File: config.mk
export PLATFORM = ihp-sg13g2
export DESIGN_NAME = fetch_stage
export DESIGN_NICKNAME = d
export VERILOG_FILES = /design/src/rtl/fetch_stage_pkg.sv /design/src/rtl/fetch_stage_if_id_reg.sv /design/src/rtl/fetch_stage.sv
export SDC_FILE = /design/constraint.sdc
export NUM_CORES = 1
export LEC_CHECK = 0
export BUFFER_PORTS_ARGS = -buffer_cell sg13g2_buf_2
export CAP_MARGIN = 20
export CORE_MARGIN = 25
export CORE_UTILIZATION = 52
export CTS_BUF_LIST = sg13g2_buf_4 sg13g2_buf_8
export DETAILED_ROUTE_END_ITERATION = 8
export PLACE_DENSITY = 0.83
export SYNTH_ARGS = -nofsm -noshare
export SYNTH_HDL_FRONTEND = slang
export SYNTH_SLANG_ARGS = --single-unit
File: constraint.sdc
create_clock -name clk -period 2.45 [get_ports clk]
set_input_delay 0.1225 -clock clk [delete_from_list [all_inputs] [get_ports clk]]
set_output_delay 0.1225 -clock clk [all_outputs]
set_load 0.02 [all_outputs]
File: src/rtl/fetch_stage_pkg.sv
// rtl/fetch_stage_pkg.sv - shared constants and types for the fetch stage
// Purpose: bubble word, default reset PC, fetch state encoding and the
//          opcode values the decoder uses for HALT and J.
package fetch_stage_pkg;

  localparam logic [31:0] NOP_INSTR        = 32'h0000_0000;
  localparam logic [31:0] DEFAULT_RESET_PC = 32'h0000_0000;

  localparam logic [5:0] OPC_HALT = 6'b111111;
  localparam logic [5:0] OPC_J    = 6'b000010;

  typedef enum logic {
    RUN    = 1'b0,
    HALTED = 1'b1
  } fetch_state_e;

endpackage

File: src/rtl/fetch_stage_if_id_reg.sv
// rtl/fetch_stage_if_id_reg.sv - IF/ID pipeline register with enable and bubble
// Purpose: holds the fetched instruction, its PC+4 and a valid flag for decode.
// Ports:
//   clk, rst          clock, asynchronous active-high reset
//   en                load instr_in/pc_plus4_in (valid=1) on the edge
//   bubble            load a bubble (NOP, 0, valid=0); overrides en
//   instr_in          instruction word from instruction memory
//   pc_plus4_in       PC+4 of that instruction
//   instr_out         registered instruction
//   pc_plus4_out      registered PC+4
//   valid_out         1 = real instruction, 0 = bubble
module if_id_reg
  import fetch_stage_pkg::*;
#(
  parameter int PC_WIDTH    = 32,
  parameter int INSTR_WIDTH = 32
) (
  input  logic                   clk,
  input  logic                   rst,
  input  logic                   en,
  input  logic                   bubble,
  input  logic [INSTR_WIDTH-1:0] instr_in,
  input  logic [PC_WIDTH-1:0]    pc_plus4_in,
  output logic [INSTR_WIDTH-1:0] instr_out,
  output logic [PC_WIDTH-1:0]    pc_plus4_out,
  output logic                   valid_out
);

  localparam logic [INSTR_WIDTH-1:0] BUBBLE_INSTR = INSTR_WIDTH'(NOP_INSTR);

  logic [INSTR_WIDTH-1:0] ifid_instr_q, ifid_instr_d;
  logic [PC_WIDTH-1:0]    ifid_pc4_q, ifid_pc4_d;
  logic                   ifid_valid_q, ifid_valid_d;

  always_comb begin
    ifid_instr_d = ifid_instr_q;
    ifid_pc4_d   = ifid_pc4_q;
    ifid_valid_d = ifid_valid_q;
    // Bubble wins over enable so a flush still lands while the stage is stalled.
    if (bubble) begin
      ifid_instr_d = BUBBLE_INSTR;
      ifid_pc4_d   = '0;
      ifid_valid_d = 1'b0;
    end else if (en) begin
      ifid_instr_d = instr_in;
      ifid_pc4_d   = pc_plus4_in;
      ifid_valid_d = 1'b1;
    end
  end

  always_ff @(posedge clk or posedge rst) begin
    if (rst) begin
      ifid_instr_q <= BUBBLE_INSTR;
      ifid_pc4_q   <= '0;
      ifid_valid_q <= 1'b0;
    end else begin
      ifid_instr_q <= ifid_instr_d;
      ifid_pc4_q   <= ifid_pc4_d;
      ifid_valid_q <= ifid_valid_d;
    end
  end

  assign instr_out    = ifid_instr_q;
  assign pc_plus4_out = ifid_pc4_q;
  assign valid_out    = ifid_valid_q;

endmodule

File: src/rtl/fetch_stage.sv
// rtl/fetch_stage.sv - MIPS instruction-fetch stage with HALT freeze
// Purpose: PC register, next-PC selection (sequential/branch/jump), RUN/HALTED
//          state machine and the IF/ID register feeding decode.
// Ports:
//   clk, rst                 clock, asynchronous active-high reset
//   imem_addr / imem_rdata   instruction-memory address (= PC) and read data
//   stall_f, flush_d         hazard-unit stall and IF/ID flush
//   pcsrc_d, pc_branch_d     taken branch and its target
//   jump_d, pc_jump_d        jump and its target
//   pc_load_d                0 = HALT opcode sitting in decode
//   instr_d, pc_plus4_d, valid_d   IF/ID contents
//   halted                   fetch frozen until reset
module fetch_stage
  import fetch_stage_pkg::*;
#(
  parameter int                   PC_WIDTH    = 32,
  parameter int                   INSTR_WIDTH = 32,
  parameter logic [PC_WIDTH-1:0]  RESET_PC    = PC_WIDTH'(DEFAULT_RESET_PC)
) (
  input  logic                   clk,
  input  logic                   rst,
  output logic [PC_WIDTH-1:0]    imem_addr,
  input  logic [INSTR_WIDTH-1:0] imem_rdata,
  input  logic                   stall_f,
  input  logic                   flush_d,
  input  logic                   pcsrc_d,
  input  logic [PC_WIDTH-1:0]    pc_branch_d,
  input  logic                   jump_d,
  input  logic [PC_WIDTH-1:0]    pc_jump_d,
  input  logic                   pc_load_d,
  output logic [INSTR_WIDTH-1:0] instr_d,
  output logic [PC_WIDTH-1:0]    pc_plus4_d,
  output logic                   valid_d,
  output logic                   halted
);

  localparam logic [PC_WIDTH-1:0] ALIGN_MASK = ~PC_WIDTH'(3);
  localparam logic [PC_WIDTH-1:0] PC_STEP    = PC_WIDTH'(4);

  fetch_state_e        state_q, state_d;
  logic [PC_WIDTH-1:0] pc_q, pc_d;
  logic [PC_WIDTH-1:0] pc_plus4;
  logic                halt_evt;
  logic                ifid_en;
  logic                ifid_bubble;

  assign pc_plus4 = pc_q + PC_STEP;

  // A bubble in decode carries no opcode, so pc_load_d only counts when valid.
  assign halt_evt = (state_q == RUN) & valid_d & ~pc_load_d & ~stall_f;

  always_comb begin
    state_d     = state_q;
    pc_d        = pc_q;
    ifid_en     = 1'b0;
    ifid_bubble = 1'b0;
    // HALTED falls through the defaults: PC and IF/ID frozen, all inputs ignored.
    if (state_q == RUN) begin
      if (stall_f) begin
        ifid_bubble = flush_d;
      end else if (halt_evt) begin
        state_d     = HALTED;
        ifid_bubble = 1'b1;
      end else begin
        ifid_en     = 1'b1;
        ifid_bubble = flush_d;
        if (jump_d) begin
          pc_d = pc_jump_d & ALIGN_MASK;
        end else if (pcsrc_d) begin
          pc_d = pc_branch_d & ALIGN_MASK;
        end else begin
          pc_d = pc_plus4;
        end
      end
    end
  end

  always_ff @(posedge clk or posedge rst) begin
    if (rst) begin
      state_q <= RUN;
      pc_q    <= RESET_PC;
    end else begin
      state_q <= state_d;
      pc_q    <= pc_d;
    end
  end

  if_id_reg #(
    .PC_WIDTH    (PC_WIDTH),
    .INSTR_WIDTH (INSTR_WIDTH)
  ) u_if_id_reg (
    .clk          (clk),
    .rst          (rst),
    .en           (ifid_en),
    .bubble       (ifid_bubble),
    .instr_in     (imem_rdata),
    .pc_plus4_in  (pc_plus4),
    .instr_out    (instr_d),
    .pc_plus4_out (pc_plus4_d),
    .valid_out    (valid_d)
  );

  assign imem_addr = pc_q;
  assign halted    = (state_q == HALTED);

endmodule

# Yosys cells after proc, flatten, opt, wreduce, memory -nomap -nowiden
# Index checks and enable logic that the tools add are counted.
# op_classes
n_div	0
reduce_logical	2
n_eq_ne	0
n_bitwise	7
n_mux	17
mul	0
shift	0
n_lt_le_gt_ge	0
addsub	1
# op_table
operator	count
$mux W32	6
$add A32 B3 Y32 const B	1
$mux W1	11
$not A1 Y1	4
$and A1 B1 Y1	3
$reduce_and A3 Y1	1
$reduce_bool A2 Y1	1
# totals
word_cells	32
output_inout_bits	98
mem_bits_rw	0
reg_bits	98
latchBits	0
memories	0
mem_bits_ro	0

# Longest topological paths before layout
# Gate-level depths: netlist of the first run.
# logic_depth
word_depth	9
ltp_mapped	9

# Hierarchy
# From an unflattened synthesis of the first run, not the netlist that was laid out.
# hier_totals
hier_cells	613
area_unflattened_um2	10143.6
# by_module_without_submodules
module	seq_area_each_um2	cells_each	instances	area_each_um2
if_id_reg	3184.3	281	1	5590.2
fetch_stage	1518.7	332	1	4553.4

# Worst setup path after synthesis of the first run
# No wires, ideal clock.
# synth_path
path_type	reg-to-reg
from	register pc_q[14] (netlist: imem_addr[14])
to	register pc_q[30] (netlist: imem_addr[30])
required_ns	2.312
path_buffers	2
slack_ns	1.080
stages_incl_launch_ff	8
t_arrival_ns	1.232
path_cell_list	dfrbpq_1 -> buf_8 -> nand4_1 -> nor4_2 -> and2_1 -> buf_2 -> mux2_1 -> a221oi_1
# synth_between
elab_chain_cells	3
# synth_lines
element	line	rtl
start: declaration	fetch_stage.sv:41	logic [PC_WIDTH-1:0] pc_q, pc_d;
start signal: assignment	fetch_stage.sv:84	pc_q <= pc_d;
$add A32 B3 Y32	fetch_stage.sv:47	assign pc_plus4 = pc_q + PC_STEP;
$mux W32	fetch_stage.sv:69	end else if (pcsrc_d) begin
$mux W32	fetch_stage.sv:67	if (jump_d) begin
# Every way passes these cells.
# A chain may end at the register's enable or synchronous reset.

# Final worst setup path of the first run
# layout_path
from	register pc_q[3] (netlist: imem_addr[3])
to	register pc_q[20] (netlist: imem_addr[20])
# The elaborated chain is that of the path after synthesis.

==> flow_metrics.py, run 1 <==
metrics = {
    "power_and_ir_drop": {
        "p_leak_uw": 0.407,
        "ir_worst_vdd_mv": 9.34,
        "power_density_nw_per_um2": 511,
        "power_uw": 6020,
    },
    "sta": {
        "period_share_pct": 74.3,
        "setup_slack_ps": 629,
        "drv_fanout": 1,
        "fin_worst_skew_ps": 6.65,
        "rsz0062_at_grt": "no",
        "max_slew.worst_pin.slew_ps": 551,
        "fin_tns_setup_ps": 0,
        "hold_viol": 0,
        "fin_hold_ws_ps": 28.2,
        "period_needed_ps": 1820,
        "fmax_ghz": 0.549,
        "relSlewSlack_pct": 78.0,
        "setup_violations": 0,
        "slew_viol_final": 0,
    },
    "die": {
        "die_h_um": 183,
        "taps": 0,
        "die_w_um": 183,
        "start_util_pct": 54.1,
        "ios": 201,
        "fp.coreArea_um2": 17000,
        "row_count": 34,
        "die_area_um2": 33400,
    },
    "logic_synthesis": {
        "synthDistinctLibCells": 35,
        "synth_top_area_share_pct": 50.2,
        "synthTopCellsByCount": "94 x dfrbpq_1, 66 x a22oi_1, 61 x inv_1",
        "synth_area_leaders": "dfrbpq_1 50%, a22oi_1 7.8%, o21ai_1 4.6%",
        "syn-cell-area_um2": 9170,
        "synth-main-ff-cell": "dfrbpq_1",
        "synth.avg_cell_area_um2": 16.2,
        "yosysSeqAreaShare_pct": 50.2,
        "yosys_warnings": 1,
        "syn_inst": 565,
        "synth_most_common_cell": "dfrbpq_1",
        "synth_top_area_cell": "dfrbpq_1",
        "ys_ff_latch": 94,
    },
    "critical_path": {
        "end_kind": "flop",
        "reg2reg_from": "imem_addr[3]",
        "reg2reg_slack_ps": 630,
        "critical_path_arrival_ps": 2040,
        "crit_type": "flop to flop",
        "reg2reg_to": "imem_addr[20]",
        "crit_required_ps": 2670,
        "ff2ff_path_depth": 6,
        "start_kind": "flop",
        "crit_fanout": 8,
        "startpoint": "imem_addr[3]",
    },
    "detailed_routing": {
        "drt-pass1-iter-count": 5,
        "first_iter_violations": 326,
        "num_vias": 5082,
        "drtAntennaViolNets": 0,
        "wl_per_cell_um": 31.5,
        "wl_um": 25800,
        "drc": 0,
        "vias_per_cell": 6.21,
    },
    "final_layout": {
        "n_antenna_cell": 0,
        "nNetsFinal": 922,
        "drive_gt1_share_pct": 26.3,
        "utilization_pct": 69.3,
        "area_growth_pct": 28.2,
    },
    "outcome": {
        "outcome": "finished, violations left",
        "violations": "fanout limit",
    },
    "clock_network": {
        "cts_htree_levels": 4,
        "cts_tree": "done",
        "clk_path_buf_depth": 2,
        "clkLatencyLatePin_ps": 340,
        "cts.clk_slew.worst_paths_ps": 40,
        "clkSinkCount": 94,
        "cts_buffers": 17,
        "root_buffer": "buf_4",
        "post_cts_resized": 0,
    },
    "global_route": {
        "grt_first_pass_wirelength_um": 37400,
        "grt-ovfl-total": 0,
        "antenna_found_initial": 0,
        "grt_start_max_net_pins": 17,
        "grt_pass1_vias": 5050,
        "grt_usage_pct": 10.1,
    },
    "worst_hold_path": {
        "whs_endpoint": "imem_addr[10]",
        "hold_path_startpoint": "pc_branch_d[10]",
        "min_path_type": "input pin to flop",
        "whs_path_depth": 3,
    },
    "place": {
        "routabilityCongestion": 0.575,
        "dp_hpwl_um": 20300,
        "port_buffers": 192,
        "pre_cts_ws_ps": 677,
    },
    "run": {
        "cap_violations": 0,
    },
}
-- flip-flops by register name, indices dropped and copies added, names as in the netlist --
| signal | flops |
|---|---|
| halted | 1 |
| imem_addr | 30 |
| u_if_id_reg.instr_out | 32 |
| u_if_id_reg.pc_plus4_out | 30 |
| u_if_id_reg.valid_out | 1 |
-- through the flow --
stage,area (um2),instances
after floorplan,9200,568
final,11800,819
after global routing,11800,819
after CTS,11700,817
after detailed placement,10800,764
after global placement,10800,764
-- per-layer routing --
layer,global-route usage [%],wire (um),up-vias,share of wire [%]
Metal2,25.6,13400,2345,52
Metal3,14.8,10600,208,41
Metal1,-,-,2525,-
Metal5,0,27,-,0.10
Metal4,1.39,1720,4,6.7
-- placed cells by master, fill, tap and decap left out --
master         synthesis  layout
a21o_1                11      11
a21oi_1               22      22
a221oi_1               6       6
a22oi_1               66      66
and2_1                 6       6
and3_1                 5       5
and4_1                 4       4
and4_2                 1       1
buf_1                 34      62
buf_2                 10     192
buf_4                  6       1
buf_8                  8      16
dfrbpq_1              94      94
dlygate4sd3_1          0      36
inv_1                 61      63
mux2_1                 5       5
nand2_1               37      37
nand2_2                1       1
nand2b_1              14      14
nand3_1               21      21
nand3b_1               5       5
nand4_1               15      15
nor2_1                31      31
nor2_2                 1       1
nor2b_1                3       3
nor3_1                 4       4
nor3_2                 1       1
nor4_1                 6       6
nor4_2                 2       2
o21ai_1               47      47
or2_1                  3       3
or3_1                  4       4
or4_1                  1       1
tielo                  1       4
xnor2_1               20      20
xor2_1                 9       9
-- worst max path at each step --
| stage | to | slack [ps] | cells past startpoint |
|---|---|---|---|
| final | imem_addr[20] | 630 | 6 |
| after global routing | imem_addr[20] | 500 | 6 |
| after detailed placement | imem_addr[20] | 680 | 6 |
| after CTS | imem_addr[20] | 660 | 6 |
| after global placement | imem_addr[20] | 790 | 6 |
| after floorplan | halted | 500 | 1 |
-- power breakdown --
group          total, uW  internal [uW]  switching [uW]
Combinational       1810            748            1060
Sequential          3330           2970             363
Clock                876            495             380
-- cells by family after synthesis --
group / Yosys count / share of synthesized area [%]
buf+inv: 119 / 10.3
mux: 5 / 0.989
compound gates: 152 / 17.1
xor+xnor: 29 / 4.59
flops: 94 / 50.2
other cells: 1 / 0.0791
simple gates: 165 / 16.7
-- layout make-up --
cell class | count | area [um2]
Sequential cell | 94 | 4600
Clock buffer | 17 | 392
Timing Repair Buffer | 290 | 2780
Tie cell | 4 | 29.0
Clock inverter | 2 | 10.9
Fill cell | 812 | 5200
Inverter | 61 | 332
Multi-Input combinational cell | 351 | 3620
-- critical path, stage by stage (launching register included) --
cell	delay (ps)
dfrbpq_1	260
nand4_1	510
nor3_2	220
buf_1	210
nand3_1	220
a21o_1	170
a21o_1	110
-- timing repair --
action,CTS,global route
setup buffers,0,0
endpoints found under the hold margin,34,2
hold buffers,34,2
Note: power is estimated with default switching activity, not from simulation.
==> run 2: changes to the inputs <==
ABC_AREA = 1   (was unset)
CORE_UTILIZATION = 51   (was 52)
clock period = 1.7 ns   (was 2.45 ns; I/O delays follow)
==> run 2 against run 1 <==
Net effect:
- the run ends with fanout limit, setup timing unresolved
- core utilization is 8.5 points higher
- flip-flop and latch count unchanged
- sequential share of layout area is 2.3 points lower
- power down 15%
- fmax down 24%
- synthesized area fell by 7.3%
- clock skew rose by 3.4 ps
- first-iteration DRC count rose by 67%
- register-to-register slack got worse by 1300 ps
- critical endpoint is now u_if_id_reg.pc_plus4_out[31]
- critical path depth is 9 higher
- die area is 4.0% lower
==> flow_metrics.py, run 2 <==
metrics = {
    "sta": {
        "drv_fanout": 1,
        "rsz0062_at_grt": "yes",
        "setup_violations": 37,
        "fmax_ghz": 0.420,
        "period_needed_ps": 2380,
        "fin_hold_ws_ps": 13.7,
        "fin_tns_setup_ps": -15360,
        "fin_worst_skew_ps": 10.0,
        "relSlewSlack_pct": 83.1,
        "setup_slack_ps": -683,
        "hold_viol": 0,
        "slew_viol_final": 0,
        "period_share_pct": 140,
        "max_slew.worst_pin.slew_ps": 424,
    },
    "global_route": {
        "grt_first_pass_wirelength_um": 39100,
        "grt_usage_pct": 10.9,
        "grt_start_max_net_pins": 17,
        "grt_pass1_vias": 5375,
        "antenna_found_initial": 0,
        "grt-ovfl-total": 0,
    },
    "critical_path": {
        "path_cells": "nand3_1, nor3_2, nand4_1, nor3_2, nand4_1, nor3_2, nand4_1, buf_2, nor3_2, nand4_1, nor3_2, buf_8, nand4_1, a21oi_1, a21o_1",
        "cp_slowest_cell": "nand4_1",
        "critical_path_arrival_ps": 2600,
        "cp_top_family": "simple AND/OR/NAND/NOR gates",
        "crit_type": "flop to flop",
        "crit_fanout": 7,
        "critPathBufInv": 2,
        "cpPeakStageDelay_ps": 210,
        "end_kind": "flop",
        "start_kind": "flop",
        "crit_required_ps": 1920,
    },
    "final_layout": {
        "nFillCells": 619,
        "drive_gt1_share_pct": 26.5,
        "final_common_cell": "buf_2",
        "nNetsFinal": 1028,
        "layout_common_cells": "203 x buf_2, 124 x inv_1, 103 x buf_1, 96 x o21ai_1, 93 x dfrbpq_1",
        "post-route-cell-area_um2": 12500,
        "instances_no_fill": 938,
        "largest_register_ffs": 32,
        "area_growth_pct": 46.9,
        "n_antenna_cell": 0,
    },
    "clock_network": {
        "root_buffer": "buf_4",
        "clkLatencyLatePin_ps": 340,
        "clkSinkCount": 94,
        "cts.clk_slew.worst_paths_ps": 40,
        "clk_path_buf_depth": 2,
        "cts_tree": "done",
        "cts_htree_levels": 4,
        "cts_buffers": 17,
    },
    "power_and_ir_drop": {
        "pwr-share-comb_pct": 12.9,
        "p_clk_share_pct": 25.8,
        "switching_share_pct": 19.4,
        "p_sw_uw": 994,
        "p_int_uw": 4130,
        "seqPwrFrac_pct": 61.3,
        "ir_worst_vdd_mv": 5.25,
        "power_uw": 5120,
        "power_density_nw_per_um2": 410,
        "p_leak_uw": 0.337,
    },
    "logic_synthesis": {
        "muxShareOfSynthArea_pct": 0,
        "synth_top_area_cell": "dfrbpq_1",
        "syn-cell-area_um2": 8510,
        "yosysSeqAreaShare_pct": 54.1,
        "synth.avg_cell_area_um2": 15.0,
        "synth-simple-area-share_pct": 10.7,
        "synth_compound_area_share_pct": 21.3,
        "synthDistinctLibCells": 21,
        "synth_most_common_cell": "inv_1",
        "ys_ff_latch": 94,
        "synth_comb_area_leader": "compound AO/OA/AOI/OAI gates",
        "yosys_warnings": 1,
        "synth-main-ff-cell": "dfrbpq_1",
        "synthTopCellsByCount": "112 x inv_1, 96 x o21ai_1, 94 x dfrbpq_1",
        "synth-xor-area-share_pct": 3.24,
        "synth_top_area_share_pct": 54.1,
        "syn_inst": 566,
        "synth_area_leaders": "dfrbpq_1 54%, o21ai_1 10%, inv_1 7.2%",
    },
    "detailed_routing": {
        "drtAntennaViolNets": 0,
        "num_vias": 5409,
        "wl_per_cell_um": 28.5,
        "drc": 0,
        "wl_um": 26800,
        "vias_per_cell": 5.77,
        "first_iter_violations": 545,
        "drt-pass1-iter-count": 5,
    },
    "die": {
        "die_h_um": 179,
        "die_w_um": 179,
        "taps": 0,
        "ios": 201,
        "die_area_um2": 32100,
        "row_count": 33,
        "start_util_pct": 53.0,
        "fp.coreArea_um2": 16000,
    },
    "worst_hold_path": {
        "min_path_type": "input pin to flop",
    },
    "run": {
        "cap_violations": 0,
    },
    "place": {
        "dp.cells": 819,
        "placed_cell_area_um2": 10700,
        "port_buffers": 192,
        "dp_hpwl_um": 19800,
        "routabilityCongestion": 0.582,
    },
    "outcome": {
        "outcome": "finished, violations left",
        "violations": "fanout limit, setup timing",
    },
}
## run 2: cell families (layout without fill, tap and decap cells)
family | Yosys count | in the layout
xor gates and xnor gates | 19 | 19
other | 1 | 4
DFF | 94 | 94
and+or+nand+nor | 112 | 112
buffers and inverters | 149 | 518
AOI/OAI and AO/OA | 191 | 191
## run 2: worst paths after layout
kind	cells after the start	slack [ps]	endpoint	from
setup / recovery	15	-680	u_if_id_reg.pc_plus4_out[31]	imem_addr[3]
hold / removal	5	10	imem_addr[12]	pc_branch_d[12]
setup reg to reg	15	-680	u_if_id_reg.pc_plus4_out[31]	imem_addr[3]
hold reg to reg	2	300	u_if_id_reg.pc_plus4_out[26]	u_if_id_reg.pc_plus4_out[26]
max in group asynchronous	6	740	imem_addr[15]	rst
min in group asynchronous	3	370	imem_addr[18]	rst
## run 2: area by class of cell
class | count | area, um2 | area share (%)
timing repair buffer | 374 | 3720 | 29.8
clock inverter | 15 | 81.6 | 0.653
inverter | 112 | 615 | 4.92
sequential | 94 | 4610 | 36.9
multi-input combinational | 322 | 3060 | 24.4
clock buffer | 17 | 392 | 3.14
tie | 4 | 29.0 | 0.232
## run 2: worst reg2reg max path, stage by stage (launching register included)
cell	delay, ps
dfrbpq_1	190
nand3_1	130
nor3_2	140
nand4_1	210
nor3_2	140
nand4_1	180
nor3_2	140
nand4_1	120
buf_2	120
nor3_2	90
nand4_1	160
nor3_2	140
buf_8	120
nand4_1	130
a21oi_1	140
a21o_1	110
## run 2: routing by layer
metal / vias to the layer above / GRT usage (%) / wire (um)
Metal1: 2625 / - / -
Metal2: 2509 / 28.9 / 14100
Metal3: 275 / 15.7 / 11000
Metal4: 0 / 0.638 / 1590
Metal5: - / 0 / 0
## run 2: per-stage QoR
| step | utilization, % | setup slack, ps |
|---|---|---|
| 2_1_floorplan | - | -906 |
| 3_3_place_gp | 66.9 | -314 |
| 3_5_place_dp | 66.9 | -415 |
| 4_1_cts | 77.3 | -409 |
| 5_1_grt | 77.9 | -835 |
| 6_report | 77.9 | -683 |
## run 2: power groups by stage
stage	sequential, uW	clock [uW]	combinational [uW]
2_1_floorplan	3240	0	191
3_3_place_gp	3160	0	534
3_5_place_dp	3170	0	549
6_report	3140	1320	660
4_1_cts	3140	1330	642
5_1_grt	3150	1410	711
## run 2: what timing repair did
action / in CTS / in global routing
hold buffers: 63 / 1
gates resized for setup: 11 / 13
setup endpoints to repair: 23 / 39
setup buffers: 19 / 11
endpoints found under the hold margin: 61 / 1
pin swaps: 3 / 7
gates cloned: 0 / 0
==> run 3: changes to the inputs <==
CORE_MARGIN = 18   (was 25)
CORE_UTILIZATION = 52   (was 51)
SYNTH_HIERARCHICAL = 1   (was unset)
==> run 3 against run 2 <==
Net effect:
- synthesized cell count grew 8.1%
- largest power group unchanged
- fmax grew 18%
- design area grew 4.6%
- synthesized area grew 8.1%
- routed wire length grew 0.13%
- largest cell class unchanged
- sequential share of layout area shrank 0.85 points
- clock-buffer cell count is the same
- the flow still finishes with violations (fanout limit, setup timing)
- core utilization shrank 1.1 points
- critical path type unchanged
- highest routed layer is now Metal5
- flip-flop and latch count grew 2
- non-clock buffer count shrank 1
- sequential power is essentially flat
==> flow_metrics.py, run 3 <==
metrics = {
    "logic_synthesis": {
        "ys_ff_latch": 96,
        "yosysSeqAreaShare_pct": 51.1,
        "synthDistinctLibCells": 27,
        "synth_area_leaders": "dfrbpq_1 51%, nand2_1 11%, nand3_1 7.4%",
        "synthTopCellsByCount": "138 x nand2_1, 96 x dfrbpq_1, 75 x nand3_1",
        "yosys_warnings": 4,
        "synth_top_area_share_pct": 51.1,
        "syn_inst": 612,
        "synth-main-ff-cell": "dfrbpq_1",
        "synth_most_common_cell": "nand2_1",
        "synth.avg_cell_area_um2": 15.0,
        "syn-cell-area_um2": 9200,
        "synth_top_area_cell": "dfrbpq_1",
    },
    "global_route": {
        "grt-ovfl-total": 0,
        "grt_start_max_net_pins": 17,
        "grt_pass1_vias": 5626,
        "grt_first_pass_wirelength_um": 39500,
        "grt_usage_pct": 12.3,
        "antenna_found_initial": 0,
    },
    "worst_hold_path": {
        "min_path_type": "input pin to flop",
        "hold_path_startpoint": "pc_jump_d[25]",
        "whs_path_depth": 3,
        "whs_endpoint": "imem_addr[25]",
    },
    "detailed_routing": {
        "wl_um": 26800,
        "route.metal4.wl_um": 1970,
        "drc": 0,
        "drt-metal2-wl_um": 13800,
        "drt-pass1-iter-count": 5,
        "num_vias": 5867,
        "wl_per_cell_um": 27.4,
        "drtAntennaViolNets": 0,
        "first_iter_violations": 435,
        "vias_per_cell": 5.99,
        "metal3_length_um": 11000,
    },
    "clock_network": {
        "cts_htree_levels": 4,
        "clkLatencyLatePin_ps": 340,
        "cts_tree": "done",
        "cts.clk_slew.worst_paths_ps": 40,
        "root_buffer": "buf_4",
        "cts_buffers": 17,
        "clkSinkCount": 96,
        "clk_path_buf_depth": 2,
    },
    "sta": {
        "drv_fanout": 1,
        "rsz0062_at_grt": "yes",
        "hold_viol": 0,
        "max_slew.worst_pin.slew_ps": 242,
        "fin_worst_skew_ps": 6.87,
        "setup_slack_ps": -324,
        "slew_viol_final": 0,
        "fmax_ghz": 0.494,
        "period_share_pct": 119,
        "relSlewSlack_pct": 90.3,
        "setup_violations": 25,
        "period_needed_ps": 2020,
    },
    "critical_path": {
        "path_cells": "nand2_2, nor3_2, nand4_1, nor3_2, nand4_1, buf_2, nor3_2, nand4_1, buf_4, nor3_2, buf_2, nand2_2, xnor2_1, buf_1, nand3_1, nand2_1",
        "cpPeakStageDelay_ps": 190,
        "crit_fanout": 3,
        "end_kind": "flop",
        "reg2reg_to": "u_if_id_reg/pc_plus4_out[27]",
        "start_kind": "flop",
        "reg2reg_from": "imem_addr[3]",
        "cp_slowest_cell": "dfrbpq_2",
        "crit_type": "flop to flop",
        "ff2ff_path_depth": 16,
        "crit_top_cell": "nor3_2",
        "reg2reg_slack_ps": -320,
        "critical_path_arrival_ps": 2250,
        "crit_required_ps": 1920,
    },
    "place": {
        "port_buffers": 194,
        "routabilityCongestion": 0.587,
        "placed_cell_area_um2": 11200,
        "dp_hpwl_um": 19100,
    },
    "die": {
        "die_area_um2": 28600,
        "taps": 0,
        "die_h_um": 169,
        "die_w_um": 169,
        "row_count": 34,
        "start_util_pct": 54.0,
        "fp.coreArea_um2": 17000,
        "ios": 201,
    },
    "final_layout": {
        "nFillCells": 680,
        "area_growth_pct": 42.2,
        "regArea_um2": 4710,
        "drive_gt1_share_pct": 27.8,
        "final_common_cell": "buf_2",
        "layout_common_cells": "206 x buf_2, 132 x nand2_1, 93 x buf_1, 92 x dfrbpq_1, 78 x inv_1",
        "utilization_pct": 76.8,
        "n_antenna_cell": 0,
        "nNetsFinal": 1069,
        "post-route-cell-area_um2": 13100,
        "multi_input_area_um2": 3720,
    },
    "outcome": {
        "outcome": "finished, violations left",
        "violations": "fanout limit, setup timing",
    },
    "power_and_ir_drop": {
        "p_leak_uw": 0.361,
        "power_density_nw_per_um2": 385,
        "ir_worst_vdd_mv": 6.71,
    },
    "run": {
        "cap_violations": 0,
    },
}
==> run 3: cell count changes after synthesis, moves of 12 or more <==
cell and delta:
a21oi_1 +12, buf_1 -15, inv_1 -48, nand2_1 +62, nand2_2 +12, nand3_1 +71
o21ai_1 -66
==> run 3: where the power goes <==
| part | internal, uW | switching (uW) |
|---|---|---|
| clock | 737 | 586 |
| combinational | 266 | 286 |
| sequential | 3110 | 52.9 |
| total | 4110 | 925 |
==> run 3: logic make-up after synthesis <==
| group | synth area share [%] |
|---|---|
| AO/OA/AOI/OAI | 13.2 |
| XOR/XNOR | 2.21 |
| buffers and inverters | 9.35 |
| flip-flops | 51.1 |
| other | 0.0789 |
| AND/OR/NAND/NOR | 24.1 |
==> run 3: worst max-delay path by stage <==
| stage | depth (start not counted) | end | from | slack, ps |
|---|---|---|---|---|
| after floorplan | 12 | imem_addr[27] | imem_addr[2] | -380 |
| after global placement | 14 | imem_addr[29] | imem_addr[4] | -50 |
| after detailed placement | 13 | u_if_id_reg/pc_plus4_out[30] | imem_addr[3] | -190 |
| after CTS | 14 | imem_addr[31] | imem_addr[3] | -140 |
| after global routing | 16 | u_if_id_reg/pc_plus4_out[27] | imem_addr[3] | -510 |
| final | 16 | u_if_id_reg/pc_plus4_out[27] | imem_addr[3] | -320 |
==> run 3: critical path, delay by kind of cell, from the launching register on <==
kind	cells	cell delay (ps)
buffers and inverters	4	470
AND/OR/NAND/NOR	11	1130
XOR/XNOR	1	110
flip-flops	1	190
==> run 3: repair_timing <==
item	CTS	global route
setup buffers	6	14
hold buffers	65	4
pin swaps	8	20
resized for setup	11	24
endpoints found under the hold margin	58	4
endpoints found under the setup margin	16	37
==> run 3: metal layers <==
| metal | up-vias | global-route usage [%] | share of wire, % |
|---|---|---|---|
| Metal2 | 2725 | 32.4 | 51 |
| Metal3 | 320 | 17.5 | 41 |
| Metal4 | 8 | 1.14 | 7.4 |
| Metal1 | 2814 | - | - |
| Metal5 | - | 0 | 0.10 |
==> run 3: per-stage QoR <==
step                setup slack, ps  power (uW)  setup TNS [ps]  instances  hold slack (ps)
global route                   -506        5180          -10030        979            -1.18
global placement              -49.7        3590            -298        860              244
CTS                            -135        5010           -1840        963             1.11
detailed placement             -194        3610           -1380        860              250
floorplan                      -384        3390           -5460        615              167
finish                         -324        5030           -5480        979             18.0
==> run 3: layout make-up <==
cell class	instances	area share, %
tie	4	0.222
clock inverter	15	0.624
multi-input combinational	409	28.4
clock buffer	17	3.00
sequential	96	36.0
inverter	65	2.84
timing repair buffer	373	28.9
